==> config.mk <==
export PLATFORM = asap7
export DESIGN_NAME = mem_access_unit
export DESIGN_NICKNAME = d
export VERILOG_FILES = /design/src/rtl/mem_pkg.sv /design/src/rtl/mem_lane_align.sv /design/src/rtl/mem_access_unit.sv
export SDC_FILE = /design/constraint.sdc
export NUM_CORES = 1
export LEC_CHECK = 0
export BUFFER_PORTS_ARGS = -buffer_cell BUFx2_ASAP7_75t_R
export CAP_MARGIN = 5
export CORE_ASPECT_RATIO = 1.2
export CORE_MARGIN = 0.5
export CORE_UTILIZATION = 55
export CORNER = BC
export DETAILED_ROUTE_END_ITERATION = 8
export GPL_ROUTABILITY_DRIVEN = 0
export PLACE_DENSITY_LB_ADDON = 0.2
export SLEW_MARGIN = 10
export SYNTH_ARGS = -nofsm -noshare
export SYNTH_HDL_FRONTEND = slang
export SYNTH_SLANG_ARGS = --single-unit
==> constraint.sdc <==
# times in ps, capacitances in fF
create_clock -name i_clk -period 386 [get_ports i_clk]
set_input_delay 38.6 -clock i_clk [delete_from_list [all_inputs] [get_ports i_clk]]
set_output_delay 38.6 -clock i_clk [all_outputs]
set_load 0.5 [all_outputs]
==> src/rtl/mem_pkg.sv <==
// Shared definitions for the load/store engine: RV32I funct3 codes,
// FSM state encoding and the byte-offset width inside a word.
package mem_pkg;

   localparam int OFF_W = 2;

   localparam logic [2:0] F3_B  = 3'b000;
   localparam logic [2:0] F3_H  = 3'b001;
   localparam logic [2:0] F3_W  = 3'b010;
   localparam logic [2:0] F3_BU = 3'b100;
   localparam logic [2:0] F3_HU = 3'b101;

   typedef enum logic [2:0] {
      IDLE    = 3'd0,
      RD      = 3'd1,
      RD_WAIT = 3'd2,
      WR      = 3'd3,
      RESP    = 3'd4
   } state_t;

endpackage

==> src/rtl/mem_lane_align.sv <==
// Combinational lane logic: extracts and extends a load value from a memory
// word, and builds the merged word for a sub-word read-modify-write store.
module mem_lane_align
   import mem_pkg::*;
#(
   parameter int W = 32
) (
   input  logic [W-1:0]     word,
   input  logic [OFF_W-1:0] offset,
   input  logic [2:0]       funct3,
   input  logic [W-1:0]     wdata,
   output logic [W-1:0]     load_val,
   output logic [W-1:0]     merged
);

   logic [7:0]  byte_sel;
   logic [15:0] half_sel;

   always_comb begin
      byte_sel = word[{offset, 3'b000} +: 8];
      // Halfword lanes ignore offset[0]; a misaligned H folds down to its half.
      half_sel = offset[1] ? word[31:16] : word[15:0];
      load_val = word;
      merged   = wdata;

      case (funct3)
         F3_B:    load_val = {{(W-8){byte_sel[7]}}, byte_sel};
         F3_BU:   load_val = {{(W-8){1'b0}}, byte_sel};
         F3_H:    load_val = {{(W-16){half_sel[15]}}, half_sel};
         F3_HU:   load_val = {{(W-16){1'b0}}, half_sel};
         default: load_val = word;
      endcase

      case (funct3)
         F3_B: begin
            merged = word;
            merged[{offset, 3'b000} +: 8] = wdata[7:0];
         end
         F3_H: begin
            merged = word;
            if (offset[1]) merged[31:16] = wdata[15:0];
            else           merged[15:0]  = wdata[15:0];
         end
         default: merged = wdata;
      endcase
   end

endmodule

==> src/rtl/mem_access_unit.sv <==
// Load/store engine between execute stage and word-wide data memory; sub-word
// stores are read-modify-write. Build option: MEM_ACCESS_MISALIGN_TRAP_EN.
//
// state   | meaning
// IDLE    | ready for a request
// RD      | memory read strobe
// RD_WAIT | read data on i_mem_data; extend load or merge store word
// WR      | memory write strobe with final word
// RESP    | one-cycle response pulse
module mem_access_unit
   import mem_pkg::*;
#(
   parameter int W = 32,
   parameter int D = 8
) (
   input  logic         i_clk,
   input  logic         i_reset_n,
   input  logic         i_req_valid,
   output logic         o_req_ready,
   input  logic         i_req_write,
   input  logic [2:0]   i_req_funct3,
   input  logic [D-1:0] i_req_addr,
   input  logic [W-1:0] i_req_wdata,
   output logic         o_rsp_valid,
   output logic [W-1:0] o_rsp_data,
   output logic         o_rsp_err,
   output logic [D-1:0] o_mem_addr,
   output logic [W-1:0] o_mem_data,
   output logic         o_mem_read,
   output logic         o_mem_write,
   input  logic [W-1:0] i_mem_data
);

   state_t       state_q, state_d;
   logic [D-1:0] addr_q;
   logic [2:0]   f3_q;
   logic         write_q;
   logic         err_q;
   logic [W-1:0] wdata_q;
   logic [W-1:0] rsp_data_q;
   logic         accept;
   logic         req_illegal;
   logic         req_misalign;
   logic         req_err;
   logic [W-1:0] load_val;
   logic [W-1:0] merged;

   assign accept      = i_req_valid && (state_q == IDLE);
   assign req_illegal = (i_req_funct3 == 3'b011) || (i_req_funct3 == 3'b110) ||
                        (i_req_funct3 == 3'b111) || (i_req_write && i_req_funct3[2]);
`ifdef MEM_ACCESS_MISALIGN_TRAP_EN
   assign req_misalign = ((i_req_funct3[1:0] == 2'b01) && i_req_addr[0]) ||
                         ((i_req_funct3[1:0] == 2'b10) && (i_req_addr[1:0] != 2'b00));
`else
   assign req_misalign = 1'b0;
`endif
   assign req_err = req_illegal || req_misalign;

   mem_lane_align #(.W(W)) u_align (
      .word     (i_mem_data),
      .offset   (addr_q[OFF_W-1:0]),
      .funct3   (f3_q),
      .wdata    (wdata_q),
      .load_val (load_val),
      .merged   (merged)
   );

   always_ff @(posedge i_clk or negedge i_reset_n) begin
      if (!i_reset_n) state_q <= IDLE;
      else            state_q <= state_d;
   end

   always_comb begin
      state_d     = state_q;
      o_req_ready = 1'b0;
      o_rsp_valid = 1'b0;
      o_rsp_err   = 1'b0;
      o_mem_read  = 1'b0;
      o_mem_write = 1'b0;
      case (state_q)
         IDLE: begin
            o_req_ready = 1'b1;
            if (i_req_valid) begin
               if (req_err)                                 state_d = RESP;
               else if (i_req_write && i_req_funct3 == F3_W) state_d = WR;
               else                                         state_d = RD;
            end
         end
         RD: begin
            o_mem_read = 1'b1;
            state_d    = RD_WAIT;
         end
         RD_WAIT: state_d = write_q ? WR : RESP;
         WR: begin
            o_mem_write = 1'b1;
            state_d     = RESP;
         end
         RESP: begin
            o_rsp_valid = 1'b1;
            o_rsp_err   = err_q;
            state_d     = IDLE;
         end
         default: state_d = IDLE;
      endcase
   end

   // wdata_q doubles as the merge buffer so WR always drives it unchanged.
   always_ff @(posedge i_clk or negedge i_reset_n) begin
      if (!i_reset_n) begin
         addr_q     <= '0;
         f3_q       <= '0;
         write_q    <= 1'b0;
         err_q      <= 1'b0;
         wdata_q    <= '0;
         rsp_data_q <= '0;
      end else begin
         if (accept) begin
            addr_q  <= i_req_addr;
            f3_q    <= i_req_funct3;
            write_q <= i_req_write;
            wdata_q <= i_req_wdata;
            err_q   <= req_err;
            if (req_err) rsp_data_q <= '0;
         end
         if (state_q == RD_WAIT) begin
            if (write_q) wdata_q    <= merged;
            else         rsp_data_q <= load_val;
         end
         if (state_q == WR) rsp_data_q <= '0;
      end
   end

   assign o_rsp_data = rsp_data_q;
   assign o_mem_addr = {addr_q[D-1:OFF_W], {OFF_W{1'b0}}};
   assign o_mem_data = wdata_q;

endmodule
==> asap7_excerpts/config.mk <==
# Some lines of asap7/config.mk
# The design's config.mk overrides what is set with ?=.
export DONT_USE_CELLS          = *x1p*_ASAP7* *xp*_ASAP7*
export DONT_USE_CELLS          += SDF* ICG*
export PLACE_DENSITY ?= 0.60
export MIN_ROUTING_LAYER       ?= M2
export MIN_CLK_ROUTING_LAYER   ?= M4
export MAX_ROUTING_LAYER       ?= M7
==> asap7_excerpts/tech.lef <==
# Some lines of asap7/lef/asap7_tech_1x_201209.lef
LAYER M1
  TYPE ROUTING ;
  DIRECTION VERTICAL ;
  PITCH 0.036 ;
  WIDTH 0.018 ;
END M1
LAYER M2
  TYPE ROUTING ;
  DIRECTION HORIZONTAL ;
  WIDTH 0.018 ;
  PITCH 0.045 0.036 ;
END M2
LAYER M3
  TYPE ROUTING ;
  DIRECTION VERTICAL ;
  PITCH 0.036 ;
  WIDTH 0.018 ;
END M3
LAYER M4
  TYPE ROUTING ;
  DIRECTION HORIZONTAL ;
  PITCH 0.048 ;
  WIDTH 0.024 ;
END M4
LAYER M5
  TYPE ROUTING ;
  DIRECTION VERTICAL ;
  PITCH 0.048 ;
  WIDTH 0.024 ;
END M5
LAYER M6
  TYPE ROUTING ;
  DIRECTION HORIZONTAL ;
  PITCH 0.064 ;
  WIDTH 0.032 ;
END M6
LAYER M7
  TYPE ROUTING ;
  DIRECTION VERTICAL ;
  PITCH 0.064 ;
  WIDTH 0.032 ;
  TYPE ROUTING ;
  DIRECTION VERTICAL ;
END M7
# Some lines of asap7/lef/asap7sc7p5t_28_R_1x_220121a.lef
SITE asap7sc7p5t
  CLASS CORE ;
  SIZE 0.054 BY 0.270 ;
END asap7sc7p5t
==> asap7_excerpts/setRC.tcl <==
# Some lines of asap7/setRC.tcl
# Resistance in kohm and capacitance in fF, per um of wire. Final timing uses extracted values instead.
set_layer_rc -layer M2 -resistance 4.62311E-02 -capacitance 1.84542E-01
set_layer_rc -layer M3 -resistance 3.63251E-02 -capacitance 1.53955E-01
set_layer_rc -layer M4 -resistance 2.03083E-02 -capacitance 1.89434E-01
set_layer_rc -layer M5 -resistance 1.93005E-02 -capacitance 1.71593E-01
set_layer_rc -layer M6 -resistance 1.18619E-02 -capacitance 1.76146E-01
set_layer_rc -layer M7 -resistance 1.25311E-02 -capacitance 1.47030E-01
set_wire_rc -signal -resistance 3.23151E-02 -capacitance 1.73323E-01
set_wire_rc -clock -resistance 5.13971E-02 -capacitance 1.44549E-01
==> asap7_excerpts/cells.lib <==
/* An excerpt, not the whole library; the values are those that the flow read. It holds, for a
   selection of cell families, the type with the most total area after synthesis of run 1. It also
   covers part of the worst setup path after synthesis of run 1. Some of that path's arcs have their
   delay table, in full. Of an arc's conditions, only those that set its delay on the path are kept.
   Further tables are examples, with their first few index points only. All files have the units and
   conditions of the first. Other cells, attributes and tables are omitted. */
/* asap7/lib/NLDM/asap7sc7p5t_AO_RVT_FF_nldm_211120.lib.gz */
library (asap7sc7p5t_AO_RVT_FF_nldm_211120) {
  delay_model : table_lookup;
  capacitive_load_unit (1,ff);
  leakage_power_unit : "1pW";
  time_unit : "1ps";
  voltage_unit : "1V";
  nom_temperature : 0;
  nom_voltage : 0.77;
  operating_conditions (PVT_0P77V_0C) {
    process : 1;
    temperature : 0;
    voltage : 0.77;
  }
  cell (AO21x1_ASAP7_75t_R) {
    area : 0.08748;
    leakage_power () {
      value : 82.0151;
    }
    pin (Y) {
      direction : output;
      function : "(A1 * A2) + (B)";
      max_capacitance : 46.08;
    }
    pin (A1) {
      direction : input;
      capacitance : 0.620008;
    }
    pin (A2) {
      direction : input;
      capacitance : 0.634173;
    }
    pin (B) {
      direction : input;
      capacitance : 0.634463;
    }
  }
}
/* asap7/lib/NLDM/asap7sc7p5t_INVBUF_RVT_FF_nldm_220122.lib.gz */
library (asap7sc7p5t_INVBUF_RVT_FF_nldm_211120) {
  lu_table_template (delay_template_7x7_x1) {
    variable_1 : input_net_transition;
    variable_2 : total_output_net_capacitance;
  }
  cell (BUFx6f_ASAP7_75t_R) {
    area : 0.1458;
    pin (Y) {
      direction : output;
      function : "A";
      max_capacitance : 184.32;
      timing () {
        related_pin : "A";
        timing_sense : positive_unate;
        timing_type : combinational;
        cell_fall (delay_template_7x7_x1) {
          index_1 ("5, 10, 20, 40, 80, 160, 320");
          index_2 ("2.88, 5.76, 11.52, 23.04, 46.08, 92.16, 184.32");
          values ( \
            "11.6621, 13.293, 16.0337, 20.8956, 30.1405, 48.369, 84.7359", \
            "13.3651, 14.9841, 17.745, 22.5971, 31.841, 50.0699, 86.4332", \
            "16.4406, 18.0847, 20.795, 25.6444, 34.9128, 53.1437, 89.5148", \
            "20.8547, 22.59, 25.426, 30.38, 39.6808, 57.9089, 94.2168", \
            "27.0463, 28.9333, 31.9833, 37.1106, 46.4456, 64.7215, 101.006", \
            "35.7222, 37.8226, 41.1084, 46.4533, 55.8543, 74.0139, 110.301", \
            "48.2373, 50.5824, 54.2681, 60.1279, 69.7688, 87.9994, 124.265" \
          );
        }
      }
    }
    pin (A) {
      direction : input;
      capacitance : 1.33316;
    }
  }
  cell (INVx1_ASAP7_75t_R) {
    area : 0.04374;
    leakage_power () {
      value : 32.6162;
    }
    pin (Y) {
      direction : output;
      function : "!A";
      max_capacitance : 46.08;
    }
    pin (A) {
      direction : input;
      capacitance : 0.683716;
    }
  }
}
/* asap7/lib/NLDM/asap7sc7p5t_OA_RVT_FF_nldm_211120.lib.gz */
library (asap7sc7p5t_OA_RVT_FF_nldm_211120) {
  lu_table_template (delay_template_7x7_x1) {
    variable_1 : input_net_transition;
    variable_2 : total_output_net_capacitance;
  }
  cell (OA211x2_ASAP7_75t_R) {
    area : 0.11664;
    leakage_power () {
      value : 109.87;
    }
    pin (Y) {
      direction : output;
      function : "(A1 * B * C) + (A2 * B * C)";
      max_capacitance : 92.16;
    }
    pin (A1) {
      direction : input;
      capacitance : 0.541166;
    }
    pin (A2) {
      direction : input;
      capacitance : 0.570419;
    }
    pin (B) {
      direction : input;
      capacitance : 0.437017;
    }
    pin (C) {
      direction : input;
      capacitance : 0.447261;
    }
  }
  cell (OAI22x1_ASAP7_75t_R) {
    area : 0.1458;
    pin (Y) {
      direction : output;
      function : "(!A1 * !A2) + (!B1 * !B2)";
      max_capacitance : 46.08;
      timing () {
        related_pin : "B1";
        timing_sense : negative_unate;
        timing_type : combinational;
        when : "(A1 * A2 * !B2)";
        cell_rise (delay_template_7x7_x1) {
          index_1 ("5, 10, 20, 40, 80, 160, 320");
          index_2 ("0.72, 1.44, 2.88, 5.76, 11.52, 23.04, 46.08");
          values ( \
            "9.0792, 10.9483, 14.6566, 22.0105, 36.6441, 65.8861, 124.342", \
            "10.254, 12.1332, 15.8606, 23.193, 37.9026, 67.1224, 125.562", \
            "12.2839, 14.3653, 18.1812, 25.6283, 40.3101, 69.5932, 128.066", \
            "15.2941, 17.7938, 22.257, 30.334, 44.9173, 74.4118, 132.763", \
            "19.7736, 22.8673, 28.218, 37.8692, 54.45, 84.0904, 142.478", \
            "26.6238, 30.4431, 37.1808, 49.0682, 68.8373, 102.357, 162.346", \
            "37.1931, 42.0847, 50.809, 65.5356, 90.0604, 130.354, 199.011" \
          );
        }
      }
    }
    pin (A1) {
      direction : input;
      capacitance : 1.19764;
    }
    pin (A2) {
      direction : input;
      capacitance : 1.33519;
    }
    pin (B1) {
      direction : input;
      capacitance : 1.10439;
    }
    pin (B2) {
      direction : input;
      capacitance : 1.24926;
    }
  }
}
/* asap7/lib/NLDM/asap7sc7p5t_SIMPLE_RVT_FF_nldm_211120.lib.gz */
library (asap7sc7p5t_SIMPLE_RVT_FF_nldm_250407) {
  lu_table_template (delay_template_7x7) {
    variable_1 : input_net_transition;
    variable_2 : total_output_net_capacitance;
  }
  cell (AND2x2_ASAP7_75t_R) {
    area : 0.08748;
    cell_leakage_power : 91.3895;
    leakage_power () {
      value : 91.3895;
    }
    pin (Y) {
      direction : output;
      function : "(A * B)";
      max_capacitance : 92.16;
    }
    pin (A) {
      direction : input;
      capacitance : 0.565527;
    }
    pin (B) {
      direction : input;
      capacitance : 0.577011;
    }
  }
  cell (OR3x1_ASAP7_75t_R) {
    area : 0.08748;
    pin (Y) {
      direction : output;
      function : "(A) + (B) + (C)";
      max_capacitance : 46.08;
      timing () {
        related_pin : "C";
        timing_sense : positive_unate;
        timing_type : combinational;
        cell_fall (delay_template_7x7) {
          index_1 ("5, 10, 20, 40, 80, 160, 320");
          index_2 ("0.72, 1.44, 2.88, 5.76, 11.52, 23.04, 46.08");
          values ( \
            "19.7481, 22.3152, 26.5745, 33.9556, 47.627, 74.3527, 127.546", \
            "20.6325, 23.1986, 27.4568, 34.8433, 48.5186, 75.2448, 128.466", \
            "22.3352, 24.8895, 29.1497, 36.5426, 50.231, 76.9363, 130.167", \
            "24.8863, 27.5249, 31.9081, 39.4055, 53.1461, 79.8719, 133.097", \
            "28.8688, 31.6153, 36.1276, 43.787, 57.6517, 84.5071, 137.781", \
            "35.5537, 38.5003, 43.2339, 51.0964, 65.1403, 92.0723, 145.468", \
            "46.9844, 50.262, 55.4162, 63.687, 78.1133, 105.19, 158.615" \
          );
        }
      }
    }
    pin (A) {
      direction : input;
      capacitance : 0.653695;
    }
    pin (B) {
      direction : input;
      capacitance : 0.613187;
    }
    pin (C) {
      direction : input;
      capacitance : 0.646268;
    }
  }
}
/* asap7/lib/NLDM/asap7sc7p5t_SEQ_RVT_FF_nldm_220123.lib */
library (asap7sc7p5t_SEQ_RVT_FF_nldm_220123) {
  power_lut_template (passive_power_template_7x1) {
    variable_1 : input_transition_time;
  }
  cell (DFFASRHQNx1_ASAP7_75t_R) {
    area : 0.37908;
    leakage_power () {
      value : 190.671;
    }
    pin (QN) {
      direction : output;
      function : "IQN";
      max_capacitance : 46.08;
    }
    pin (CLK) {
      direction : input;
      capacitance : 0.503152;
      internal_power () {
        when : "(!D * !RESETN * !SETN * !QN)";
        rise_power (passive_power_template_7x1) {
          index_1 ("5, 10, 20");
          values ( \
            "0.3345, 0.32966, 0.324972" \
          );
        }
      }
    }
    pin (D) {
      direction : input;
      capacitance : 0.623429;
    }
    pin (RESETN) {
      direction : input;
      capacitance : 0.802909;
    }
    pin (SETN) {
      direction : input;
      capacitance : 1.16446;
    }
    ff (IQN,IQNN) {
      clear : "!SETN";
      clocked_on : "CLK";
      next_state : "!D";
      preset : "!RESETN";
    }
  }
}
Cells and area after synthesis of run 1, for the excerpt's cell types --
Cells by type:
- DFFASRHQNx1 | number 80, total area 30.326 um^2
- AO21x1 | number 65, total area 5.686 um^2
- INVx1 | number 99, total area 4.330 um^2
- OA211x2 | number 32, total area 3.732 um^2
- AND2x2 | number 34, total area 2.974 um^2
- OAI22x1 | number 16, total area 2.333 um^2
- OR3x1 | number 21, total area 1.837 um^2
- BUFx6f | number 3, total area 0.437 um^2
- types not in the excerpt (26) | number 203, total area 21.491 um^2
- all cells | number 553, total area 73.148 um^2

Worst setup path after synthesis of run 1, arc by arc --
Ideal clock, no wire load.
Launch: kind reg-to-reg, clock arrival at the launching flip-flop 0.0 ps
Arcs:
- DFFASRHQNx1 | pins CLK -> QN, edge in and out rise -> fall, input transition 0.0 ps, fanout 7, output load 4.55 fF, arc delay 50.8 ps
- AND3x1 | pins A -> Y, edge in and out fall -> fall, input transition 34.8 ps, fanout 7, output load 4.82 fF, arc delay 26.9 ps
- AND2x2 | pins B -> Y, edge in and out fall -> fall, input transition 25.8 ps, fanout 4, output load 2.22 fF, arc delay 21.4 ps
- AND2x2 | pins B -> Y, edge in and out fall -> fall, input transition 9.5 ps, fanout 3, output load 2.38 fF, arc delay 16.9 ps
- OR3x1 | pins C -> Y, edge in and out fall -> fall, input transition 9.5 ps, fanout 1, output load 0.69 fF, arc delay 20.5 ps
- BUFx3 | pins A -> Y, edge in and out fall -> fall, input transition 8.5 ps, fanout 8, output load 10.67 fF, arc delay 21.7 ps
- BUFx6f | pins A -> Y, edge in and out fall -> fall, input transition 20.6 ps, fanout 10, output load 10.61 fF, arc delay 20.5 ps
- OAI22x1 | pins B1 -> Y, edge in and out fall -> rise, input transition 12.7 ps, fanout 1, output load 0.62 fF, arc delay 10.5 ps
At the end point: arrival time 189.2 ps, required time 370.5 ps, path slack 181.2 ps

==> results.md, run 1 <==
- Skew-Pair Late Insertion Delay: 47 ps
- Die area: 157 µm²
- RR Endpoint: o_rsp_data[15]
- RSZ-0062 raised after global routing: no
- Final WL: 1840 µm
- H-tree Lvls: 3
- Switching Share: 40.2%
- Synth Register Bits: 80
- Synth Warn #: 1
- Post-Place Cell Area: 87.2 µm²
- Die Wd: 11.5 µm
- HPWL after DPL: 1440 µm
- CTS tree: built
- Crit. End Element: register
- Worst path arrival time: 331 ps
- Switching Power: 738 µW
- PwrDens: 20600 nW/µm²
- Flop pwr share: 31.9%
- Hold Path Origin: i_req_wdata[22]
- Post-CTS sizing: 0
- Clock power share: 12.5%
- Global-route wire length before repair: 2830 µm
- Worst-Margin Slew: 175 ps
- Io pins: 156
- Post-route ant nets: 0
- Post-synth design cell area: 73.1 µm²
- Inserted Clock Buffers: 9
- Port bufs: 153
- Crit start category: register
- Critical-path top delay cell: OR3x1
- Worst R2R Path Depth: 5
- Max_cap viols: 0
- Residual DRC: 0
- Final-layout fill cell count: 711
- Worst Skew: 2.80 ps
- Antenna cell count: 0
- Register area share after synthesis: 41.5%
- CP max FO: 22
- Core area: 130 µm²
- Final setup fails: 0
- Total Power: 1.83 mW
- Reg2reg start: state_q[2]
- Die Span Y: 13.6 µm
- Share of cells above drive strength 1: 35.0%
- Drt pass-1 iters: 4
- Finished Core Util: 68.5%
- TNS Setup: 0 ps
- Cell repeated most along the worst path: AND2x2
- Initial DRC count: 237
- Combinational share of power: 55.6%
- Clk pin slew, worst setup/hold paths: 19 ps
- Post-Syn Instances: 553
- Final Cell Area: 89.2 µm²
- Critical path destination: o_rsp_data[15]
- Crit Path Class: register to register
- Fin nets: 836
- WL/cell: 2.15 µm
- Row count: 46
- Fin crit period: 300 ps
- Postcts setup bufs: 0
- Root buffer cell: BUFx4
- Worst slew margin: 45.4%
- Starting Density: 56.2%
- Top cells by area, synth: DFFASRHQNx1 (41%), AO21x1 (7.8%), INVx1 (5.9%)
- Max incr delay on CP: 70 ps
- Share of the synthesized area in the top cell type: 41.5%
- Leakage dissipation: 41.3 nW
- F_max: 3340 MHz
- Mean post-synth cell area: 0.132 µm²
- Vias in the first global route: 5828
- CP Data Required Time: 418 ps
- Final Cycle Share: 77.6%
- Flop-to-flop setup slack: 86 ps
- Synth area leader: DFFASRHQNx1
- Gr usage total: 14.2%
- Worst-path cell chain: AND3x1 -> AND2x2 -> AND2x2 -> OR3x1 -> OAI22x1
- Slew Viols, Final: 0
- Clock Sinks: 80
- Vias/cell: 7.38
- Clock Path Buffers: 2
- Area grow syn2layout: 21.9%
- Hold_buf cts: 0
- GRT Residual Overflow: 0
- CP startpoint: state_q[2]
- Final hold vios: 0
- Int Power: 1.10 mW
- Number of distinct library cells after synthesis: 34
- Worst VDD drop: 6.70 mV
- Hold crit path type: input pin to register
- Largest net degree at the start of global routing: 49
- Vias: 6300
- Status: finished clean
power by group through the flow:
stage | registers (mW) | logic [mW] | clock network (mW)
after global placement | 0.590 | 0.998 | 0
after floorplan | 0.556 | 0.855 | 0
after detailed placement | 0.594 | 1.01 | 0
after global routing | 0.593 | 1.06 | 0.237
after CTS | 0.585 | 1.01 | 0.229
final | 0.586 | 1.02 | 0.229
state kept, by name, summed over array words and instances, names as in the netlist:
name	flops
err_q	1
f3_q	3
state_q	3
o_rsp_data	32
addr_q	8
write_q	1
o_mem_data	32
per-layer routing:
metal	up-vias	GRT usage, %	wire length [µm]
M7	-	0	0
M6	0	0	1
M5	2	4.54	86
M4	110	3.34	265
M3	633	29.3	921
M2	3302	32.4	560
M1	2253	-	-
cell usage after synthesis:
| master | count |
|---|---|
| AO21x1 | 65 |
| AO22x1 | 3 |
| AO32x1 | 8 |
| AOI22x1 | 1 |
| AOI21x1 | 16 |
| BUFx12f | 1 |
| AO221x1 | 22 |
| NAND2x1 | 16 |
| TIEHIx1 | 1 |
| OR5x1 | 1 |
| NOR2x2 | 1 |
| NAND3x1 | 1 |
| INVx1 | 99 |
| OAI22x1 | 16 |
| AOI211x1 | 1 |
| AO211x2 | 1 |
| OA21x2 | 12 |
| TIELOx1 | 1 |
| DFFASRHQNx1 | 80 |
| BUFx2 | 38 |
| OR4x1 | 1 |
| NOR2x1 | 4 |
| AND2x2 | 34 |
| AO222x2 | 1 |
| NAND2x2 | 2 |
| OA22x2 | 9 |
| AND4x1 | 14 |
| OR3x1 | 21 |
| OA211x2 | 32 |
| BUFx6f | 3 |
| AND3x1 | 28 |
| BUFx3 | 4 |
| NOR3x1 | 1 |
| OAI21x1 | 15 |
stage by stage:
stage	hold slack, ps	worst slack, ps	cells
floorplan	21.7	181	633
global placement	38.2	101	838
detailed placement	38.4	94.9	838
CTS	3.01	91.2	854
global route	1.68	79.7	854
finish	3.76	86.5	854
kinds of logic (layout without fill, tap and decap cells):
group                  Yosys count  after routing  synth area share [%]
AOI/OAI and AO/OA              202            202                  31.7
buffers and inverters          145            274                  11.1
and+or+nand+nor                124            124                  15.6
DFF                             80             80                  41.5
other                            2             82                 0.120
cell usage in the layout (no fill, tap or decap), types with 2 or more instances in the layout:
cell           n
AOI21x1       16
BUFx2        153
OA21x2        12
TIELOx1        2
AO22x1         3
BUFx12         2
BUFx8          2
AO21x1        65
NAND2x2        2
OAI22x1       16
INVx1         99
DFFASRHQNx1   80
NOR2x1         4
AO32x1         8
OA211x2       32
AND3x1        28
AND4x1        14
BUFx4          9
AO221x1       22
OA22x2         9
INVx4          2
OR3x1         21
AND2x2        34
TIEHIx1       80
NAND2x1       16
OAI21x1       15
BUFx3          6
layout make-up:
cell class	instances	area, µm²	share of cell area (%)
tie	82	3.59	4.02
sequential	80	30.3	34.0
clock inverter	3	0.248	0.278
tap	92	2.68	3.01
clock buffer	13	1.74	1.95
multi-input combinational	326	34.6	38.8
inverter	99	4.33	4.86
timing repair buffer	159	11.7	13.1
worst min path at each step:
stage / to / slack [ps] / cells after the start
finish: o_mem_data[22] / 4 / 2
global route: o_mem_data[22] / 2 / 2
CTS: o_mem_data[22] / 3 / 2
detailed placement: o_rsp_data[6] / 38 / 1
global placement: o_rsp_data[5] / 38 / 1
floorplan: addr_q[0] / 22 / 0
critical path: cells and delay by family (launching register included):
family           cells  cell delay, ps
AND/OR/NAND/NOR      4             191
flip-flops           1              59
AO/OA/AOI/OAI        1              24
Power figures use the tool's default switching activity.
==> run 2, diff against run 1 <==
--- a/config.mk
+++ b/config.mk
@@ -9,7 +9,7 @@
 export CAP_MARGIN = 5
 export CORE_ASPECT_RATIO = 1.2
 export CORE_MARGIN = 0.5
-export CORE_UTILIZATION = 55
+export CORE_UTILIZATION = 49
 export CORNER = BC
 export DETAILED_ROUTE_END_ITERATION = 8
 export GPL_ROUTABILITY_DRIVEN = 0
==> constraint.sdc (replaced) <==
# times in ps, capacitances in fF
create_clock -name i_clk -period 270 [get_ports i_clk]
set_input_delay 27 -clock i_clk [delete_from_list [all_inputs] [get_ports i_clk]]
set_output_delay 27 -clock i_clk [all_outputs]
set_load 0.5 [all_outputs]
==> run 2 against run 1 <==
Against the previous run: the run now ends with negative hold slack unresolved; core utilization shrank 5.7 points; wire length up 2.9%; cell count up 4.6%; largest cell class unchanged; largest power group unchanged; highest routed layer is now M5.
==> results.md, run 2 (synthesis gave the netlist of run 1 again) <==
- Status: finished with violations
- Failing checks: negative hold slack
- GRT Residual Overflow: 0
- Most frequent cells in the layout: BUFx2 (175), INVx1 (99), DFFASRHQNx1 (80), TIEHIx1 (80), AO21x1 (65)
- Global-route wire length before repair: 2940 µm
- CP max FO: 19
- F_max: 4200 MHz
- Vias: 6389
- Worst Skew: 3.62 ps
- Die Span Y: 14.4 µm
- CP Data Required Time: 314 ps
- Vias/cell: 7.15
- Final WL: 1890 µm
- Die area: 175 µm²
- Post-route ant nets: 0
- Slew Viols, Final: 0
- Io pins: 156
- Routed wl M3: 917 µm
- Share of cells above drive strength 1: 37.7%
- Residual DRC: 0
- Die Wd: 12.2 µm
- Postcts setup bufs: 0
- Worst-Margin Slew: 142 ps
- Starting Density: 49.9%
- RSZ-0062 raised after global routing: no
- Multi-input logic area: 34.6 µm²
- Finished Core Util: 62.8%
- Sequential cell area: 30.3 µm²
- Post-CTS sizing: 0
- Hold_buf cts: 18
- Root buffer cell: BUFx4
- Post-route M2 wirelength: 619 µm
- Fin nets: 869
- Skew-Pair Late Insertion Delay: 48 ps
- Antenna cell count: 0
- Gr usage total: 13.1%
- Fin crit period: 238 ps
- Vias in the first global route: 5848
- Drt pass-1 iters: 6
- Final hold vios: 2
- M4 WL post-DR: 264 µm
- Core area: 146 µm²
- PwrDens: 28700 nW/µm²
- WL/cell: 2.11 µm
- Worst VDD drop: 10.2 mV
- Clock Path Buffers: 2
- Final setup fails: 0
- Initial DRC count: 244
- Worst Slack Setup Final: 32.1 ps
- Hold crit path type: input pin to async pin
- Row count: 49
- TNS Setup: 0 ps
- Inserted Clock Buffers: 9
- H-tree Lvls: 3
- Crit Path Class: register to register
- Clk pin slew, worst setup/hold paths: 19 ps
- Place WS: 38.9 ps
- Crit. End Element: register
- Worst path arrival time: 282 ps
- Port bufs: 153
- Largest net degree at the start of global routing: 40
- Final Cycle Share: 88.1%
- CTS tree: built
- HPWL after DPL: 1480 µm
- Crit start category: register
- Clock Sinks: 80
- Leakage dissipation: 43.6 nW
- Minimum hold slack: -2.01 ps
- Final-layout fill cell count: 800
- Commonest non-fill, non-tap cell in the layout: BUFx2
- Area grow syn2layout: 25.8%
- Max_cap viols: 0
- Worst slew margin: 55.6%
## run 2: cell types whose count changed in the layout (fill, tap and decap cells not counted)
cell    before  now
BUFx3        6   15
INVx3        1    0
BUFx2      153  175
INVx5        0    1
BUFx6f       0    4
BUFx8        2    0
## run 2: path summary, 6_finish.rpt
path / start / to / slack [ps] / cells past startpoint
setup / recovery: write_q / o_mem_data[2] / 32 / 5
hold / removal: i_reset_n / o_rsp_data[25] / -2 / 1
min in group i_clk: i_req_wdata[22] / o_mem_data[22] / 2 / 3
hold reg to reg: o_rsp_data[3] / o_rsp_data[3] / 38 / 1
max in group asynchronous: i_reset_n / o_rsp_data[7] / 191 / 2
setup reg to reg: write_q / o_mem_data[2] / 32 / 5
## run 2: per-layer routing
metal	GRT usage, %	share of wire [%]	vias to the layer above
M7	0	0	-
M6	0	0	0
M5	4.35	4.6	0
M4	3.63	14	103
M3	25.7	49	647
M2	30.8	33	3320
M1	-	-	2319
## run 2: where the power goes
group | switching (mW) | total [mW] | internal [mW]
Combinational | 0.791 | 1.54 | 0.746
Clock | 0.160 | 0.306 | 0.146
Sequential | 0.117 | 0.800 | 0.683
## run 2: area by class of cell
class	instances	area share [%]
Clock buffer	13	1.66
Tap cell	98	3.11
Multi-Input combinational cell	326	37.6
Inverter	99	4.71
Clock inverter	3	0.301
Timing Repair Buffer	192	15.8
Sequential cell	80	33.0
Tie cell	82	3.90
## run 2: metrics by stage
step	total power, mW	std cells	instance area, µm²	hold slack (ps)
after floorplan	2.02	633	76.6	10.1
after global placement	2.31	857	88.7	38.2
after detailed placement	2.33	857	88.7	38.5
after CTS	2.63	891	91.9	0.874
after global routing	2.73	893	92.0	0.352
final	2.64	893	92.0	-2.01
## run 2: worst max-delay path, stage by stage, from the launching register on
cell         delay (ps)
DFFASRHQNx1          49
BUFx3                28
OR5x1                56
AO32x1               41
BUFx3                28
OA22x2               26
==> run 3, diff against run 2 <==
--- a/config.mk
+++ b/config.mk
@@ -9,7 +9,7 @@
 export CAP_MARGIN = 5
 export CORE_ASPECT_RATIO = 1.2
 export CORE_MARGIN = 0.5
-export CORE_UTILIZATION = 49
+export CORE_UTILIZATION = 50
 export CORNER = BC
 export DETAILED_ROUTE_END_ITERATION = 8
 export GPL_ROUTABILITY_DRIVEN = 0
@@ -17,4 +17,6 @@
 export SLEW_MARGIN = 10
 export SYNTH_ARGS = -nofsm -noshare
 export SYNTH_HDL_FRONTEND = slang
+export SYNTH_HIERARCHICAL = 1
+export SYNTH_MINIMUM_KEEP_SIZE = 0
 export SYNTH_SLANG_ARGS = --single-unit
==> run 3 against run 2 <==
Against the previous run: the flow now finishes without violations; clock power decreased by 3%; via count rose by 11%; clock-buffer cell count decreased by 2; synthesized area rose by 14%; sequential cell count did not move; combinational power grew 25%; critical path type unchanged; non-clock buffer count did not move; worst setup slack got worse by 17 ps; maximum frequency down 6.8%; cell area is 8.5% higher; global-route usage up 0.43 points.
==> results.md, run 3 <==
- Status: finished clean
- Placed cell count: 904
- Die Wd: 12.8 µm
- RR Endpoint: o_rsp_data[27]
- Io pins: 156
- CP Data Required Time: 306 ps
- Post-synthesis simple-gate area fraction: 20.0%
- CTS tree: built
- Post-synthesis compound-gate area fraction: 31.4%
- Worst R2R Path Depth: 6
- Max layer used: M5
- Worst-path cell chain: INVx1 -> INVx5 -> AO211x2 -> AO32x1 -> AO21x2 -> AO32x1
- Hold_buf cts: 20
- TNS Setup: 0 ps
- Final-layout fill cell count: 907
- Vias in the first global route: 6467
- Worst VDD drop: 7.23 mV
- Row count: 52
- Crit start category: register
- Port bufs: 153
- Slew Viols, Final: 0
- F_max: 3920 MHz
- Die Span Y: 15.1 µm
- XOR/XNOR share of the synthesized area: 0%
- Post-synthesis adder-cell area fraction: 0%
- Post-route ant nets: 0
- Total Power: 3.01 mW
- Clk pin slew, worst setup/hold paths: 21 ps
- Worst path arrival time: 291 ps
- Sequential cell area: 30.3 µm²
- Share of cells above drive strength 1: 39.3%
- Top cells by area, synth: DFFASRHQNx1 (36%), OA31x2 (7.9%), AO32x1 (5.7%)
- Crit. End Element: register
- Routed wl M3: 1070 µm
- Place WS: 21.1 ps
- Finished Core Util: 60.7%
- Max_cap viols: 0
- Count leader, synth: INVx1
- HPWL after DPL: 1640 µm
- Final WL: 2160 µm
- Commonest non-fill, non-tap cell in the layout: BUFx2
- Post-synth design cell area: 83.3 µm²
- Global-route wire length before repair: 3280 µm
- Synth Register Bits: 80
- Mean post-synth cell area: 0.136 µm²
- Flop-to-flop setup slack: 15 ps
- Starting Density: 50.6%
- WP depth: 6
- Largest net degree at the start of global routing: 49
- Reg2reg start: addr_q[1]
- CP max FO: 17
- Final std cells w/o fill: 942
- Residual DRC: 0
- Critical-path top delay cell: AO32x1
- Fin crit period: 255 ps
- Multi-input logic area: 42.8 µm²
- Final Cycle Share: 94.5%
- PwrDens: 30200 nW/µm²
- Register area share after synthesis: 36.4%
- Inserted Clock Buffers: 9
- Post-route M2 wirelength: 727 µm
- Worst slew margin: 57.1%
- Crit-path leading delay family: compound AO/OA/AOI/OAI gates
- M4 WL post-DR: 256 µm
- Area grow syn2layout: 19.9%
- Final setup fails: 0
- Synth Flop Type: DFFASRHQNx1
- Gr usage total: 13.5%
- Vias/cell: 7.55
- Final hold vios: 0
- Share of the synthesized area in the top cell type: 36.4%
- Fin nets: 912
- Largest family of logic cells by synthesized area: compound AO/OA/AOI/OAI gates
- Post-CTS sizing: 0
- Postcts setup bufs: 0
- Top cells by count, synth: INVx1 (88), DFFASRHQNx1 (80), NOR2x1 (47)
- Drt pass-1 iters: 4
- RSZ-0062 raised after global routing: no
- WL/cell: 2.30 µm
- Core area: 165 µm²
- Initial DRC count: 127
- Leakage dissipation: 46.6 nW
- Worst Slack Setup Final: 14.7 ps
- H-tree Lvls: 3
- Max incr delay on CP: 53 ps
- Crit Path Class: register to register
- GRT Residual Overflow: 0
- Antenna cell count: 0
- Synth Warn #: 33
- Most frequent cells in the layout: BUFx2 (175), INVx1 (88), DFFASRHQNx1 (80), TIEHIx1 (80), NOR2x1 (47)
- Bufs and invs on worst path: 2
- Root buffer cell: BUFx4
- Hold crit path type: input pin to async pin
- Post-Syn Instances: 612
- Worst Skew: 3.79 ps
- Clock Path Buffers: 2
- Skew-Pair Late Insertion Delay: 49 ps
- Vias: 7109
- Die area: 193 µm²
- Worst-Margin Slew: 137 ps
- Cell repeated most along the worst path: AO32x1
- Synth area leader: DFFASRHQNx1
- Number of distinct library cells after synthesis: 36
- Clock Sinks: 80
- Fraction of registers with async set/reset: 100%
[run 3: metal layers]
layer	vias to the layer above	global-route usage, %
M7	-	0
M6	0	0
M1	2542	-
M5	0	5.11
M4	130	3.28
M3	676	27.5
M2	3761	30.5
[run 3: cells by family after synthesis]
logic type,Yosys count
DFF,80
and+or+nand+nor,186
buffers and inverters,151
AOI/OAI and AO/OA,193
other,2
[run 3: power breakdown]
| group | switching (mW) | leakage, nW | total, mW | internal (mW) |
|---|---|---|---|---|
| combinational | 0.958 | 36.4 | 1.92 | 0.958 |
| sequential | 0.128 | 8.86 | 0.802 | 0.674 |
| clock | 0.170 | 1.33 | 0.296 | 0.126 |
[run 3: cell type report]
type | count | share of cell area (%)
Inverter | 89 | 3.96
Clock inverter | 5 | 0.453
Tap cell | 104 | 3.04
Timing Repair Buffer | 192 | 14.4
Clock buffer | 11 | 1.27
Sequential cell | 80 | 30.4
Multi-Input combinational cell | 379 | 42.9
Tie cell | 82 | 3.59
[run 3: how the worst max path moves through the flow]
stage,from,endpoint,slack [ps]
after global placement,addr_q[1],o_rsp_data[27],27
after CTS,addr_q[1],o_rsp_data[27],17
after global routing,addr_q[1],o_rsp_data[27],6
final,addr_q[1],o_rsp_data[27],15
after detailed placement,addr_q[1],o_rsp_data[27],21
after floorplan,f3_q[0],o_mem_data[0],56
[run 3: per-stage QoR]
stage | hold WS, ps | area, µm²
after floorplan | 10.1 | 86.8
after global placement | 38.3 | 96.5
after detailed placement | 39.1 | 96.5
after CTS | 0.133 | 99.7
after global routing | 0.292 | 99.9
final | 2.76 | 99.9
